## config.mk

```make
export PLATFORM = ihp-sg13g2
export DESIGN_NAME = fpu_apu_arbiter
export DESIGN_NICKNAME = d
export VERILOG_FILES = /design/src/rtl/fpu_apu_arbiter.sv
export SDC_FILE = /design/constraint.sdc
export NUM_CORES = 1
export LEC_CHECK = 0
export BUFFER_PORTS_ARGS = -buffer_cell sg13g2_buf_2
export CAP_MARGIN = 20
export CORE_AREA = 22 22 178 196
export DETAILED_ROUTE_END_ITERATION = 12
export DIE_AREA = 0 0 200 218
export PLACE_DENSITY = 0.74
export RECOVER_POWER = 100
export REMOVE_ABC_BUFFERS = 1
export SLEW_MARGIN = 20
export SYNTH_ARGS = -nofsm -noshare
export SYNTH_HDL_FRONTEND = slang
export SYNTH_SLANG_ARGS = --single-unit
export TNS_END_PERCENT = 20
```

## constraint.sdc

```tcl
create_clock -name clk -period 1.5 [get_ports clk]
set_input_delay 0.3 -clock clk [delete_from_list [all_inputs] [get_ports clk]]
set_output_delay 0.3 -clock clk [all_outputs]
set_load 0.01 [all_outputs]
```

## src/rtl/fpu_apu_arbiter.sv

```systemverilog
// Round-robin arbiter sharing one FPU among NB_CORES APU requesters, with an outstanding-op credit limit.
// Optional issue counter on perf_grant_cnt_o, enabled by defining FPU_ARB_PERF_CNT_EN.
module fpu_apu_arbiter #(
    parameter int unsigned NB_CORES        = 4,
    parameter int unsigned NB_ARGS         = 2,
    parameter int unsigned DATA_WIDTH      = 32,
    parameter int unsigned OPCODE_WIDTH    = 6,
    parameter int unsigned FLAGS_IN_WIDTH  = 15,
    parameter int unsigned FLAGS_OUT_WIDTH = 5,
    parameter int unsigned CORE_TAG_WIDTH  = 2,
    parameter int unsigned MAX_OUTSTANDING = 4,
    localparam int unsigned FPU_ID_WIDTH   = CORE_TAG_WIDTH + $clog2(NB_CORES)
) (
    input  logic                                   clk,
    input  logic                                   rst,
    input  logic [NB_CORES-1:0]                    core_req_i,
    output logic [NB_CORES-1:0]                    core_gnt_o,
    input  logic [NB_CORES*CORE_TAG_WIDTH-1:0]     core_tag_i,
    input  logic [NB_CORES*NB_ARGS*DATA_WIDTH-1:0] core_operands_i,
    input  logic [NB_CORES*OPCODE_WIDTH-1:0]       core_op_i,
    input  logic [NB_CORES*FLAGS_IN_WIDTH-1:0]     core_flags_i,
    output logic [NB_CORES-1:0]                    core_rvalid_o,
    output logic [DATA_WIDTH-1:0]                  core_rdata_o,
    output logic [FLAGS_OUT_WIDTH-1:0]             core_rflags_o,
    output logic [CORE_TAG_WIDTH-1:0]              core_rtag_o,
    output logic                                   fpu_req_o,
    input  logic                                   fpu_gnt_i,
    output logic [FPU_ID_WIDTH-1:0]                fpu_ID_o,
    output logic [NB_ARGS*DATA_WIDTH-1:0]          fpu_operands_o,
    output logic [OPCODE_WIDTH-1:0]                fpu_op_o,
    output logic [FLAGS_IN_WIDTH-1:0]              fpu_flags_o,
    input  logic                                   fpu_rvalid_i,
    input  logic [DATA_WIDTH-1:0]                  fpu_rdata_i,
    input  logic [FLAGS_OUT_WIDTH-1:0]             fpu_rflags_i,
    input  logic [FPU_ID_WIDTH-1:0]                fpu_rID_i,
    output logic [31:0]                            perf_grant_cnt_o
);

    localparam int unsigned IDX_W = $clog2(NB_CORES);
    localparam int unsigned OPS_W = NB_ARGS * DATA_WIDTH;

    logic [IDX_W-1:0]    r_rr_ptr;
    logic [3:0]          r_out_cnt;
    logic [NB_CORES-1:0] r_rvalid;
    logic [DATA_WIDTH-1:0]      r_rdata;
    logic [FLAGS_OUT_WIDTH-1:0] r_rflags;
    logic [CORE_TAG_WIDTH-1:0]  r_rtag;

    logic                w_found;
    logic [IDX_W-1:0]    w_winner;
    logic                w_can_issue;
    logic                w_issue;
    logic [NB_CORES-1:0] w_gnt;
    logic [IDX_W-1:0]    w_rsp_idx;
    logic                w_rsp_ok;
    logic [IDX_W-1:0]    w_rr_next;

    // First requester at or after r_rr_ptr, wrapping modulo NB_CORES.
    always_comb begin
        int unsigned k;
        k        = 0;
        w_found  = 1'b0;
        w_winner = '0;
        for (int unsigned i = 0; i < NB_CORES; i++) begin
            k = 32'(r_rr_ptr) + i;
            if (k >= NB_CORES) k = k - NB_CORES;
            if (!w_found && core_req_i[k]) begin
                w_found  = 1'b1;
                w_winner = IDX_W'(k);
            end
        end
    end

    // A response arriving this cycle frees its credit for a same-cycle issue.
    assign w_can_issue = (r_out_cnt < 4'(MAX_OUTSTANDING)) || fpu_rvalid_i;
    assign fpu_req_o   = !rst && w_found && w_can_issue;
    assign w_issue     = fpu_req_o && fpu_gnt_i;

    always_comb begin
        w_gnt = '0;
        if (w_issue) w_gnt[w_winner] = 1'b1;
    end
    assign core_gnt_o = w_gnt;

    assign fpu_ID_o       = {w_winner, core_tag_i[32'(w_winner)*CORE_TAG_WIDTH +: CORE_TAG_WIDTH]};
    assign fpu_operands_o = core_operands_i[32'(w_winner)*OPS_W +: OPS_W];
    assign fpu_op_o       = core_op_i[32'(w_winner)*OPCODE_WIDTH +: OPCODE_WIDTH];
    assign fpu_flags_o    = core_flags_i[32'(w_winner)*FLAGS_IN_WIDTH +: FLAGS_IN_WIDTH];

    assign w_rr_next = (32'(w_winner) == NB_CORES - 1) ? '0 : w_winner + IDX_W'(1);
    assign w_rsp_idx = fpu_rID_i[FPU_ID_WIDTH-1:CORE_TAG_WIDTH];
    assign w_rsp_ok  = 32'(w_rsp_idx) < NB_CORES;

    always_ff @(posedge clk or posedge rst) begin
        if (rst) begin
            r_rr_ptr  <= '0;
            r_out_cnt <= '0;
        end else begin
            if (w_issue) r_rr_ptr <= w_rr_next;
            if (w_issue && !fpu_rvalid_i) begin
                r_out_cnt <= r_out_cnt + 4'd1;
            end else if (fpu_rvalid_i && !w_issue && r_out_cnt != 4'd0) begin
                r_out_cnt <= r_out_cnt - 4'd1;
            end
        end
    end

    // Registered response stage: one-cycle pulse to the core encoded in the returned ID.
    always_ff @(posedge clk or posedge rst) begin
        if (rst) begin
            r_rvalid <= '0;
            r_rdata  <= '0;
            r_rflags <= '0;
            r_rtag   <= '0;
        end else begin
            r_rvalid <= '0;
            if (fpu_rvalid_i) begin
                if (w_rsp_ok) r_rvalid[w_rsp_idx] <= 1'b1;
                r_rdata  <= fpu_rdata_i;
                r_rflags <= fpu_rflags_i;
                r_rtag   <= fpu_rID_i[CORE_TAG_WIDTH-1:0];
            end
        end
    end

    assign core_rvalid_o = r_rvalid;
    assign core_rdata_o  = r_rdata;
    assign core_rflags_o = r_rflags;
    assign core_rtag_o   = r_rtag;

`ifdef FPU_ARB_PERF_CNT_EN
    logic [31:0] r_perf_cnt;

    always_ff @(posedge clk or posedge rst) begin
        if (rst) r_perf_cnt <= '0;
        else if (w_issue) r_perf_cnt <= r_perf_cnt + 32'd1;
    end
    assign perf_grant_cnt_o = r_perf_cnt;
`else
    assign perf_grant_cnt_o = '0;
`endif

    a_no_spurious_rsp: assert property (@(posedge clk) disable iff (rst)
        !(fpu_rvalid_i && !w_issue && r_out_cnt == 4'd0))
        else $error("response with no outstanding operation");

    a_rsp_idx_range: assert property (@(posedge clk) disable iff (rst)
        !(fpu_rvalid_i && !w_rsp_ok))
        else $error("response core index out of range");

    a_credit_limit: assert property (@(posedge clk) disable iff (rst)
        r_out_cnt <= 4'(MAX_OUTSTANDING))
        else $error("outstanding count above limit");

endmodule

```

* Yosys cells after proc, flatten, opt, wreduce, memory -nomap -nowiden
Cells that the tools add are included.
** Cells by class
- Add/subtract/negate cells :: 10
- Multipliers :: 2
- $lt $le $gt $ge :: 13
- Eq/ne operators :: 1
- Shift operators :: 4
- Muxes and demuxes :: 29
- Reductions and logical operators :: 20
** Operator list (count)
- indexed part select 256 x 9 -> 64 bit :: 1
- less-than comparator 32 x 3 -> 1 bit (second input constant) :: 4
- 2-to-1 mux 32 bit :: 4
- indexed part select 60 x 7 -> 15 bit :: 1
- indexed part select 24 x 6 -> 6 bit :: 1
- 2-to-1 mux 4 bit :: 4
- subtractor 3 x 3 -> 4 bit (second input constant) :: 3
- logical AND 1 bit :: 11
- 2-to-1 mux 1 bit :: 10
- 2-to-1 mux 2 bit :: 5
- greater-or-equal comparator 3 bit (second input constant) :: 3
- binary-select mux 1 bit (select 2 bit) :: 4
- indexed part select 8 x 4 -> 2 bit :: 1
- adder 2 x 2 -> 3 bit (second input constant) :: 2
- logical NOT 1 bit :: 6
- less-than comparator 2 x 3 -> 1 bit (second input constant) :: 2
- multiplier 2 x 4 -> 6 bit (second input constant) :: 1
- adder 4 x 1 -> 4 bit (second input constant) :: 1
- demux 1 bit (select 2 bit) :: 2
- greater-or-equal comparator 2 x 1 -> 1 bit (second input constant) :: 2
- less-than comparator 4 x 3 -> 1 bit (second input constant) :: 1
- multiplier 2 x 2 -> 4 bit (second input constant) :: 1
- nonzero test 4 bit :: 1
- subtractor 2 x 3 -> 4 bit (second input constant) :: 1
- other kinds (7) :: 7
** Storage, ports and cells
- Register bits after elaboration :: 49
- Logic and storage cells :: 85

* Logic depth before layout (Yosys ltp)
Gate-level depths: netlist of run 1.
- Word-level depth :: 22
- Depth in mapped cells :: 8
- Gate-level depth less buffers :: 5

* Worst setup path before layout of run 1
No wires, ideal clock.
- Path type :: input to output
- From :: in core_req_i[2]
- To :: out fpu_ID_o[0]
- Arrival time :: 1.070 ns
- Required time :: 1.200 ns
- Slack :: 0.130 ns
- Cell stages on the path :: 7
- Buffers on the path :: 3
- Path through :: nor2b_1 -> a221oi_1 -> nor2b_1 -> buf_2 -> buf_16 -> buf_16 -> mux4_1
** Between the ends
- Word-level cells in the longest chain between the ends :: 13
- Elaborated cells between the ends (all ways) :: 22
- Classes of those cells :: 1 x shift; 15 x mux; 6 x reduce/logical
** Ends and longest elaborated chain
- start, declared :: line 16 : input logic [NB_CORES-1:0] core_req_i,
- binary-select mux 1 bit (select 2 bit) :: line 67 : if (!w_found && core_req_i[k]) begin
- 2-to-1 mux 1 bit (not written as such) :: line 67
- 2-to-1 mux 1 bit :: line 67
- logical NOT 1 bit :: line 67
- logical AND 1 bit :: line 67
- 2-to-1 mux 1 bit :: line 67
- logical NOT 1 bit :: line 67
- logical AND 1 bit :: line 67
- 2-to-1 mux 1 bit :: line 67
- logical NOT 1 bit :: line 67
- logical AND 1 bit :: line 67
- 2-to-1 mux 2 bit * :: line 67
- indexed part select 8 x 4 -> 2 bit * :: line 85 : assign fpu_ID_o = {w_winner, core_tag_i[32'(w_winner)*CORE_TAG_WIDTH +: CORE_TAG_WIDTH]};
- end, declared :: line 28 : output logic [FPU_ID_WIDTH-1:0] fpu_ID_o,
Mark *: on every way between the ends. The rest lies on a longest branch, timed or not. The select of a mux whose other input is x is not followed.

* Worst setup path in the final report of run 1
- From :: reg r_rr_ptr[1]
- To :: out fpu_op_o[1]
** Between the ends
- Word-level cells in the longest chain between the ends :: 16
- Elaborated cells between the ends (all ways) :: 38
- Classes of those cells :: 7 x add/sub; 1 x mul; 4 x order compare; 1 x shift; 19 x mux; 6 x reduce/logical
** Ends and longest elaborated chain
- start, declared :: line 42 : logic [IDX_W-1:0] r_rr_ptr;
- start signal, assigned :: line 99 : if (w_issue) r_rr_ptr <= w_rr_next;
- branches (longest 13 deep; another with subtractor 3 x 3 -> 4 bit)
- 2-to-1 mux 2 bit * :: line 67
- multiplier 2 x 2 -> 4 bit * :: line 87 : assign fpu_op_o = core_op_i[32'(w_winner)*OPCODE_WIDTH +: OPCODE_WIDTH];
- indexed part select 24 x 6 -> 6 bit * :: line 87
- end, declared :: line 30 : output logic [OPCODE_WIDTH-1:0] fpu_op_o,
Every way passes the cells marked *. The select of a mux whose other input is x is not followed.

==> results_dict.tcl, run 1 <==
set metrics [dict create \
    relSlewSlack_pct 85.1 \
    area_growth_pct 73.7 \
    die_h_um 218 \
    synth_xor_area_share_pct 0.185 \
    worst_slew_pin_slew_ns 0.374 \
    num_rows 45 \
    whs_path_depth 2 \
    synthCells 299 \
    ys_seq_area_share_pct 30.5 \
    clk_pin_slew_ns 0.03 \
    cts_num_sinks 49 \
    max_freq_mhz 598 \
    reg2reg_setup_slack_ns 0.24 \
    stdcell_area_sq_um 13700 \
    drive_gt1_share_pct 61.7 \
    nets 1284 \
    p_comb_share_pct 64.6 \
    worst_slack_ns -0.172 \
    synth-compound-area-share_pct 2.24 \
    dr.first_iter.drc_count 220 \
    switching_share_pct 28.9 \
    crit_path_end_kind "primary output" \
    antenna_found_initial 0 \
    rsz0062_at_grt "true" \
    path_max_fanout 8 \
    numPortBuffers 533 \
    worst_ep_required_time_ns 1.20 \
    power.density_nw_per_um2 572 \
    p_leak_nw 917 \
    cts_buffer_depth 2 \
    clk_latency_ns 0.17 \
    setup_viol 92 \
    tritoncts "done" \
    cts_buffers 9 \
    start_kind "flip-flop" \
    switching_power_w 0.00226 \
    totalWireLength_mm 40.2 \
    yosys_warnings 1 \
    hold_buffers 0 \
    fillers 1528 \
    core_area_sq_um 26500 \
    status "finished with violations" \
    final_cell_mix "buf_2 (490), mux4_1 (87), buf_1 (77), dfrbpq_1 (47), mux2_1 (40)" \
    synth_top_cell_by_area "mux4_1" \
    synth_comb_area_leader "multiplexers" \
    power.total_w 0.00782 \
    post_dp_cell_area_sq_um 13100 \
    reg2reg_depth 6 \
    synth-simple-area-share_pct 4.08 \
    route.metal3.wl_mm 18.7 \
    gp_congestion 0.776 \
    hold_ws_ns 0.259 \
    worstPathArrival_ns 1.37 \
    ir_worst_vdd_mv 11.2 \
    multi_input_area_sq_um 4580 \
    grt_pass1_vias 5433 \
    synth_area_sq_um 7870 \
    wl_metal2_mm 19.8 \
    r2r-start "r_out_cnt[2]" \
    internal_power_w 0.00556 \
    synth_cell_types 28 \
    synthMuxAreaShare_pct 51.4 \
    fin_crit_ns 1.67 \
    drv_fanout 0 \
    synth_ff_type "dfrbpq_1" \
    wl_metal4_mm 1.70 \
    yosysTopAreaCellShare_pct 42.1 \
    hold_path.class "input pin to flip-flop" \
    ys_ff_latch 49 \
    drc_errors 0 \
    path_class "flip-flop to primary output" \
    cts-htree-levels 3 \
    dieArea_sq_um 43600 \
    mostFrequentLayoutCell "buf_2" \
    seq_area_sq_um 2400 \
    io_pins 566 \
    maxCapViolCount 0 \
    maxSlewViolCount 0 \
    gr-total-overflow 0 \
    hpwl_mm 37.2 \
    num_tap_cells 0 \
    rr_endpoint "r_out_cnt[2]" \
    synthTopCellsByArea "mux4_1 (42%), dfrbpq_1 (31%), mux2_1 (9.2%)" \
    finalSetupTns_ns -11.74 \
    route.vias.total 4872 \
    failed_checks "negative setup slack" \
    routedWlPerCell_um 45.1 \
    min_to "core_rvalid_o[2]" \
    grt_pass1_wl_mm 53.3 \
    grt_max_degree 9 \
    vias_per_cell 5.46 \
    ant_nets 0 \
    finalHoldViolCount 0 \
    dr.pass1.iters 4 \
    clockRootBuffer "buf_8" \
    fin_crit_sh_pct 111 \
    worst_clock_skew_ns 0.000885 \
    start_util_pct 29.7 \
    min-delay-start "fpu_rID_i[2]" \
    antennaDiodeCount 0 \
    grt_usage_pct 11.8 \
    p_clk_share_pct 9.9 \
    fp.dieW_um 200 \
    syn_avg_cell_area_sq_um 26.3 \
    place_ws_ns -0.211 \
    p_seq_share_pct 25.5 \
    routed.top_layer "Metal5" \
]
-- per-stage QoR --
stage / cells / util (%)
2_1_floorplan: 268 / -
3_3_place_gp: 873 / 49.5
3_5_place_dp: 874 / 49.5
4_1_cts: 891 / 51.6
5_1_grt: 892 / 51.7
6_report: 892 / 51.7
-- cells in the mapped netlist, types with 2 or more instances --
| cell | count |
|---|---|
| mux4_1 | 87 |
| dfrbpq_1 | 49 |
| mux2_1 | 40 |
| buf_1 | 38 |
| buf_4 | 9 |
| buf_16 | 8 |
| inv_1 | 8 |
| nor2_1 | 6 |
| nor3_1 | 6 |
| a21oi_1 | 5 |
| a221oi_1 | 5 |
| buf_2 | 5 |
| nor2b_1 | 4 |
| o21ai_1 | 4 |
| nand2_1 | 3 |
| nand2b_1 | 3 |
| nor4_1 | 3 |
| a22oi_1 | 2 |
| and2_1 | 2 |
| and3_1 | 2 |
| buf_8 | 2 |
| nand3_1 | 2 |
-- worst max path at each step --
stage               depth (start not counted)          start            endpoint
finish                                      6    r_rr_ptr[1]         fpu_op_o[1]
detailed placement                          8  core_req_i[2]  fpu_operands_o[59]
global placement                            8  core_req_i[0]  fpu_operands_o[60]
global route                                7    r_rr_ptr[1]  fpu_operands_o[57]
floorplan                                   4  core_req_i[2]         fpu_ID_o[0]
CTS                                         6    r_rr_ptr[1]         fpu_op_o[1]
-- metal layers --
| metal | vias to the layer above | track usage (%) |
|---|---|---|
| Metal4 | 2 | 1.14 |
| Metal2 | 2254 | 27.4 |
| Metal1 | 2468 | - |
| Metal3 | 148 | 19.6 |
| Metal5 | - | 0 |
-- sequential cells by signal, indices dropped and copies added (netlist names) --
| signal | cells |
|---|---|
| core_rvalid_o | 4 |
| core_rdata_o | 32 |
| core_rflags_o | 5 |
| r_rr_ptr | 2 |
| core_rtag_o | 2 |
| r_out_cnt | 4 |
-- worst max-delay path, cell delays in order (launching register included) --
cell,delay (ns)
dfrbpq_2,0.19
mux2_1,0.16
a221oi_1,0.22
buf_8,0.17
buf_16,0.09
mux4_1,0.26
buf_2,0.11
-- final cells by class --
cell class / instances / area share (%)
clock buffer: 9 / 1.55
clock inverter: 7 / 0.279
inverter: 8 / 0.332
multi-input combinational: 179 / 33.5
sequential: 49 / 17.6
tie: 32 / 1.70
timing repair buffer: 608 / 45.0
-- cell families (layout without fill, tap and decap cells) --
group	Yosys count	in the layout
mux	127	127
compound gates	16	16
simple gates	35	35
buf+inv	70	632
xor+xnor	1	1
other cells	1	32
flops	49	49
-- power groups by stage --
stage	Sequential, W	Combinational [W]	Clock [W]
after floorplan	0.00202	0.00304	0
after global placement	0.00200	0.00468	0
after detailed placement	0.00200	0.00472	0
after CTS	0.00199	0.00500	0.000791
after global routing	0.00201	0.00526	0.000840
final	0.00199	0.00505	0.000776
-- what timing repair did --
action                     4_1_cts  5_1_grt
pin swaps                        2        3
cloned                           0        0
resized for setup               28       10
setup endpoints to repair       92       92
setup buffers                    1        1
(Power assumes the default switching activity.)
==> inputs of run 2 (changes only) <==
--- a/config.mk
+++ b/config.mk
@@ -10,6 +10,7 @@
 export CORE_AREA = 22 22 178 196
 export DETAILED_ROUTE_END_ITERATION = 12
 export DIE_AREA = 0 0 200 218
+export GPL_TIMING_DRIVEN = 0
 export PLACE_DENSITY = 0.74
 export RECOVER_POWER = 100
 export REMOVE_ABC_BUFFERS = 1
==> constraint.sdc (replaced) <==
create_clock -name clk -period 2.1 [get_ports clk]
set_input_delay 0.42 -clock clk [delete_from_list [all_inputs] [get_ports clk]]
set_output_delay 0.42 -clock clk [all_outputs]
set_load 0.01 [all_outputs]
==> run 2 against run 1 <==
The run now ends clean. Cell area fell by 6.5%. Via count grew 0.82%. Utilization decreased by 3.4 points. Critical endpoint is now fpu_flags_o[2]. Largest power group unchanged.
==> results_dict.tcl, run 2 (same netlist as run 1, synthesis figures left out) <==
set metrics [dict create \
    max_stage_delay_ns 0.17 \
    finish.utilization_pct 48.3 \
    cts_buffers 9 \
    gp_congestion 0.770 \
    mostFrequentLayoutCell "buf_2" \
    clk_latency_ns 0.17 \
    hold_buffers 0 \
    clk_pin_slew_ns 0.03 \
    grt_pass1_wl_mm 53.4 \
    ant_nets 0 \
    area_growth_pct 62.4 \
    num_tap_cells 0 \
    start_kind "input pin" \
    core_area_sq_um 26500 \
    tritoncts "done" \
    gr-total-overflow 0 \
    largest_register_ffs 32 \
    grt_usage_pct 11.8 \
    numPortBuffers 533 \
    totalWireLength_mm 40.3 \
    crit_path_end_kind "primary output" \
    num_rows 45 \
    drv_fanout 0 \
    antennaDiodeCount 0 \
    die_h_um 218 \
    dr.pass1.iters 4 \
    grt_pass1_vias 5431 \
    route.vias.total 4912 \
    power.density_nw_per_um2 395 \
    p_leak_nw 954 \
    fp.dieW_um 200 \
    cp_top_family "buffers and inverters" \
    path_common_cell "buf_2" \
    rsz0062_at_grt "true" \
    status "finished, final reports clean" \
    start_util_pct 29.7 \
    route.metal3.wl_mm 18.7 \
    cts-htree-levels 3 \
    fillers 1559 \
    finalHoldViolCount 0 \
    finalSetupTns_ns 0 \
    wl_metal4_mm 1.51 \
    worst_clock_skew_ns 0.00250 \
    path_class "input pin to primary output" \
    crit_path_cell_trace "buf_2 -> mux2_1 -> a221oi_1 -> buf_2 -> buf_2 -> buf_2 -> buf_4 -> mux4_1 -> buf_2" \
    crit_buf_inv 6 \
    io_pins 566 \
    final_cell_mix "buf_2 (441), buf_1 (130), mux4_1 (87), dfrbpq_1 (49), mux2_1 (40)" \
    dieArea_sq_um 43600 \
    drive_gt1_share_pct 54.1 \
    nets 1266 \
    routedWlPerCell_um 46.1 \
    worst_ep_required_time_ns 1.68 \
    dr.first_iter.drc_count 230 \
    fin_cells 874 \
    critPathSlowestCell "mux4_1" \
    path_max_fanout 8 \
    cts_buffer_depth 2 \
    hold_path.class "flip-flop to flip-flop" \
    antenna_found_initial 0 \
    cts_num_sinks 49 \
    fin_crit_sh_pct 98.5 \
    relSlewSlack_pct 90.2 \
    wl_metal2_mm 20.1 \
    worst_slew_pin_slew_ns 0.245 \
    clockRootBuffer "buf_8" \
    worstPathArrival_ns 1.65 \
    hpwl_mm 36.9 \
    ir_worst_vdd_mv 3.43 \
    drc_errors 0 \
    hold_ws_ns 0.315 \
    fin_crit_ns 2.07 \
    maxCapViolCount 0 \
    placed_cells 854 \
    vias_per_cell 5.62 \
    grt_max_degree 9 \
    setup_viol 0 \
    max_freq_mhz 483 \
    maxSlewViolCount 0 \
]
==> run 2: cell count changes in the layout (fill, tap and decap cells not counted), moves of 5 or more <==
cell	before	now
buf_1	77	130
buf_4	6	11
buf_8	33	17
buf_16	11	0
buf_2	490	441
==> run 2: area by class of cell <==
type	instances	area, sq um	share of cell area, %
Clock buffer	9	212	1.66
Multi-Input combinational cell	179	4560	35.7
Timing Repair Buffer	590	5290	41.4
Inverter	8	45.4	0.355
Sequential cell	49	2400	18.8
Clock inverter	7	38.1	0.298
Tie cell	32	232	1.82
==> run 2: power by group <==
part           total (W)  switching (W)  internal (W)
sequential       0.00142      0.0000460       0.00138
combinational    0.00307        0.00128       0.00179
clock           0.000555       0.000229      0.000325
==> run 2: what timing repair did <==
item	in CTS	in global routing
gates resized for setup	48	10
pin swaps	1	1
setup buffers	2	2
endpoints found under the setup margin	90	54
==> run 2: path summary, 6_finish.rpt <==
path,from,to,slack (ns),cells past startpoint
min reg2reg,core_rdata_o[6],core_rdata_o[6],0.31,1
max in group asynchronous,rst,core_rdata_o[3],1.06,4
max reg2reg,r_out_cnt[2],r_out_cnt[2],0.88,6
min,core_rdata_o[6],core_rdata_o[6],0.31,1
min in group asynchronous,rst,core_rdata_o[6],0.69,3
max,core_req_i[2],fpu_flags_o[2],0.03,9
==> run 2: per-stage QoR <==
step	setup WS (ns)	cell area, sq um	power [W]
finish	0.0317	12800	0.00505
global route	-0.0272	12800	0.00524
CTS	0.00258	12900	0.00513
detailed placement	-0.654	12400	0.00447
global placement	-6.28	12100	0.00508
floorplan	-4.80	7230	0.00418
==> run 2: routing by layer <==
| layer | share of wire (%) | up-vias | GRT usage [%] |
|---|---|---|---|
| Metal1 | - | 2440 | - |
| Metal2 | 50 | 2332 | 27.8 |
| Metal3 | 46 | 136 | 19.5 |
| Metal4 | 3.7 | 4 | 0.807 |
| Metal5 | 0.13 | - | 0 |
==> inputs of run 3 (changes only) <==
--- a/config.mk
+++ b/config.mk
@@ -5,13 +5,14 @@
 export SDC_FILE = /design/constraint.sdc
 export NUM_CORES = 1
 export LEC_CHECK = 0
+export ABC_AREA = 1
 export BUFFER_PORTS_ARGS = -buffer_cell sg13g2_buf_2
 export CAP_MARGIN = 20
-export CORE_AREA = 22 22 178 196
+export CORE_AREA = 22 22 210 232
 export DETAILED_ROUTE_END_ITERATION = 12
-export DIE_AREA = 0 0 200 218
+export DIE_AREA = 0 0 232 254
 export GPL_TIMING_DRIVEN = 0
-export PLACE_DENSITY = 0.74
+export PLACE_DENSITY = 0.66
 export RECOVER_POWER = 100
 export REMOVE_ABC_BUFFERS = 1
 export SLEW_MARGIN = 20
==> run 3 against run 2 <==
The flow now finishes with violations (negative setup slack). First-iteration DRC count rose by 87%. Utilization fell by 1.2 points. Register-to-register slack got worse by 0.27 ns. Clock skew barely moved. Largest cell class unchanged. Highest routed layer unchanged.
==> results_dict.tcl, run 3 <==
set metrics [dict create \
    synth_area_sq_um 11500 \
    gr-total-overflow 0 \
    num_rows 55 \
    clk_pin_slew_ns 0.03 \
    status "finished with violations" \
    gp_congestion 0.685 \
    synthTopCellsByArea "dfrbpq_1 (21%), nor3_1 (14%), nor2_1 (10%)" \
    rsz0062_at_grt "true" \
    grt_pass1_wl_mm 69.6 \
    synth.most_common_cell "inv_1" \
    stdcell_area_sq_um 18400 \
    synth_commonest_cells "inv_1 (188), nor3_1 (180), nor2_1 (166)" \
    fin_crit_ns 2.25 \
    cts_buffers 9 \
    fin_crit_sh_pct 107 \
    synthCells 1072 \
    worst_slew_pin_slew_ns 0.290 \
    largest_register_ffs 32 \
    worst_slack_ns -0.153 \
    hold_buffers 0 \
    syn_avg_cell_area_sq_um 10.7 \
    yosys_warnings 1 \
    place_ws_ns -1.18 \
    synth_cell_types 27 \
    vias_per_cell 5.00 \
    dieArea_sq_um 58900 \
    relSlewSlack_pct 88.4 \
    synth_ff_type "dfrbpq_1" \
    clk_latency_ns 0.17 \
    finalHoldViolCount 0 \
    start_kind "input pin" \
    route.vias.total 8488 \
    antenna_found_initial 0 \
    numPortBuffers 533 \
    grt_pass1_vias 8487 \
    dr.first_iter.drc_count 430 \
    tritoncts "done" \
    worst_clock_skew_ns 0.00237 \
    dr.pass1.iters 4 \
    hold_path.class "flip-flop to flip-flop" \
    finalSetupTns_ns -9.39 \
    worst_ep_required_time_ns 1.68 \
    cp-endpoint "fpu_operands_o[11]" \
    antennaDiodeCount 0 \
    io_pins 566 \
    cts_buffer_depth 2 \
    fp.dieW_um 232 \
    hold_ws_ns 0.302 \
    path_max_fanout 8 \
    ant_nets 0 \
    area_growth_pct 59.7 \
    grt_usage_pct 10.9 \
    core_area_sq_um 39000 \
    crit_path_end_kind "primary output" \
    failed_checks "negative setup slack" \
    totalWireLength_mm 51.0 \
    r2r-start "r_rr_ptr[0]" \
    drc_errors 0 \
    yosysTopAreaCellShare_pct 20.8 \
    crit_start "core_req_i[3]" \
    routedWlPerCell_um 30.1 \
    cts-htree-levels 3 \
    num_tap_cells 0 \
    mostFrequentLayoutCell "buf_2" \
    drv_fanout 0 \
    ys_ff_latch 49 \
    nets 2089 \
    setup_viol 89 \
    start_util_pct 29.5 \
    hpwl_mm 44.6 \
    die_h_um 254 \
    worstPathArrival_ns 1.83 \
    reg2reg_setup_slack_ns 0.61 \
    drive_gt1_share_pct 44.1 \
    maxSlewViolCount 0 \
    reg2reg_depth 15 \
    clockRootBuffer "buf_8" \
    max_freq_mhz 444 \
    rr_endpoint "r_rr_ptr[1]" \
    synth_top_cell_by_area "dfrbpq_1" \
    ys_seq_area_share_pct 20.8 \
    grt_max_degree 9 \
    path_class "input pin to primary output" \
    final_cell_mix "buf_2 (497), inv_1 (195), nor3_1 (165), nor2_1 (156), nor2b_1 (107)" \
    cts_num_sinks 49 \
    maxCapViolCount 0 \
    post_dp_cell_area_sq_um 16100 \
]
-- run 3: stage by stage --
step                      instances  util, %
after floorplan                1004        -
after global placement         1537     39.2
after detailed placement       1646     41.3
after CTS                      1686     45.7
after global routing           1697     47.1
final                          1697     47.1
-- run 3: timing repair --
item	4_1_cts	5_1_grt
resized for setup	209	74
endpoints found under the setup margin	93	93
setup buffers	29	11
pin swaps	17	18
-- run 3: final cells by class --
class | instances | area [sq um]
Clock buffer | 9 | 212
Clock inverter | 7 | 38.1
Inverter | 192 | 1060
Tie cell | 32 | 232
Sequential cell | 49 | 2400
Multi-Input combinational cell | 731 | 7040
Timing Repair Buffer | 677 | 7390
Fill cell | 2521 | 20600
-- run 3: per-layer routing --
metal	track usage (%)	wire length [um]	vias up
Metal4	0.415	1740	6
Metal2	24.3	23800	3829
Metal1	-	-	4455
Metal5	0.0585	103	-
Metal3	19.4	25400	198
-- run 3: how the worst min path moves through the flow --
stage	cells after the start	slack (ns)	to	start
3_3_place_gp	2	0.29	r_out_cnt[3]	r_out_cnt[3]
5_1_grt	1	0.32	core_rflags_o[4]	core_rflags_o[4]
6_report	2	0.30	r_out_cnt[3]	r_out_cnt[3]
4_1_cts	2	0.30	r_out_cnt[3]	r_out_cnt[3]
2_1_floorplan	2	0.27	r_out_cnt[3]	r_out_cnt[3]
3_5_place_dp	2	0.29	r_out_cnt[3]	r_out_cnt[3]
-- run 3: logic make-up (layout without fill, tap and decap cells) --
group / count (synthesis) / after routing / share of synthesized area [%]
simple gates: 682 / 682 / 51.7
buf+inv: 291 / 885 / 20.2
flops: 49 / 49 / 20.8
mux: 39 / 39 / 6.15
compound gates: 7 / 7 / 0.567
xor+xnor: 3 / 3 / 0.378
other cells: 1 / 32 / 0.0630
-- run 3: worst max-delay path: stages --
cell      delay [ns]
buf_2           0.07
nand2_2         0.05
nand2_2         0.06
inv_2           0.03
nand2_2         0.04
nand3_1         0.11
nand2b_1        0.08
nand2_2         0.05
nand2_2         0.06
buf_8           0.09
buf_16          0.07
nand2_2         0.07
buf_8           0.09
buf_16          0.07
buf_16          0.07
buf_16          0.08
buf_16          0.08
nor2b_1         0.06
nor2_1          0.05
nand2_1         0.04
buf_2           0.09
Power of run 3 is left out: the tool's default activity adds up to more than one toggle a clock period on the data nets, which glitch-free logic cannot reach.
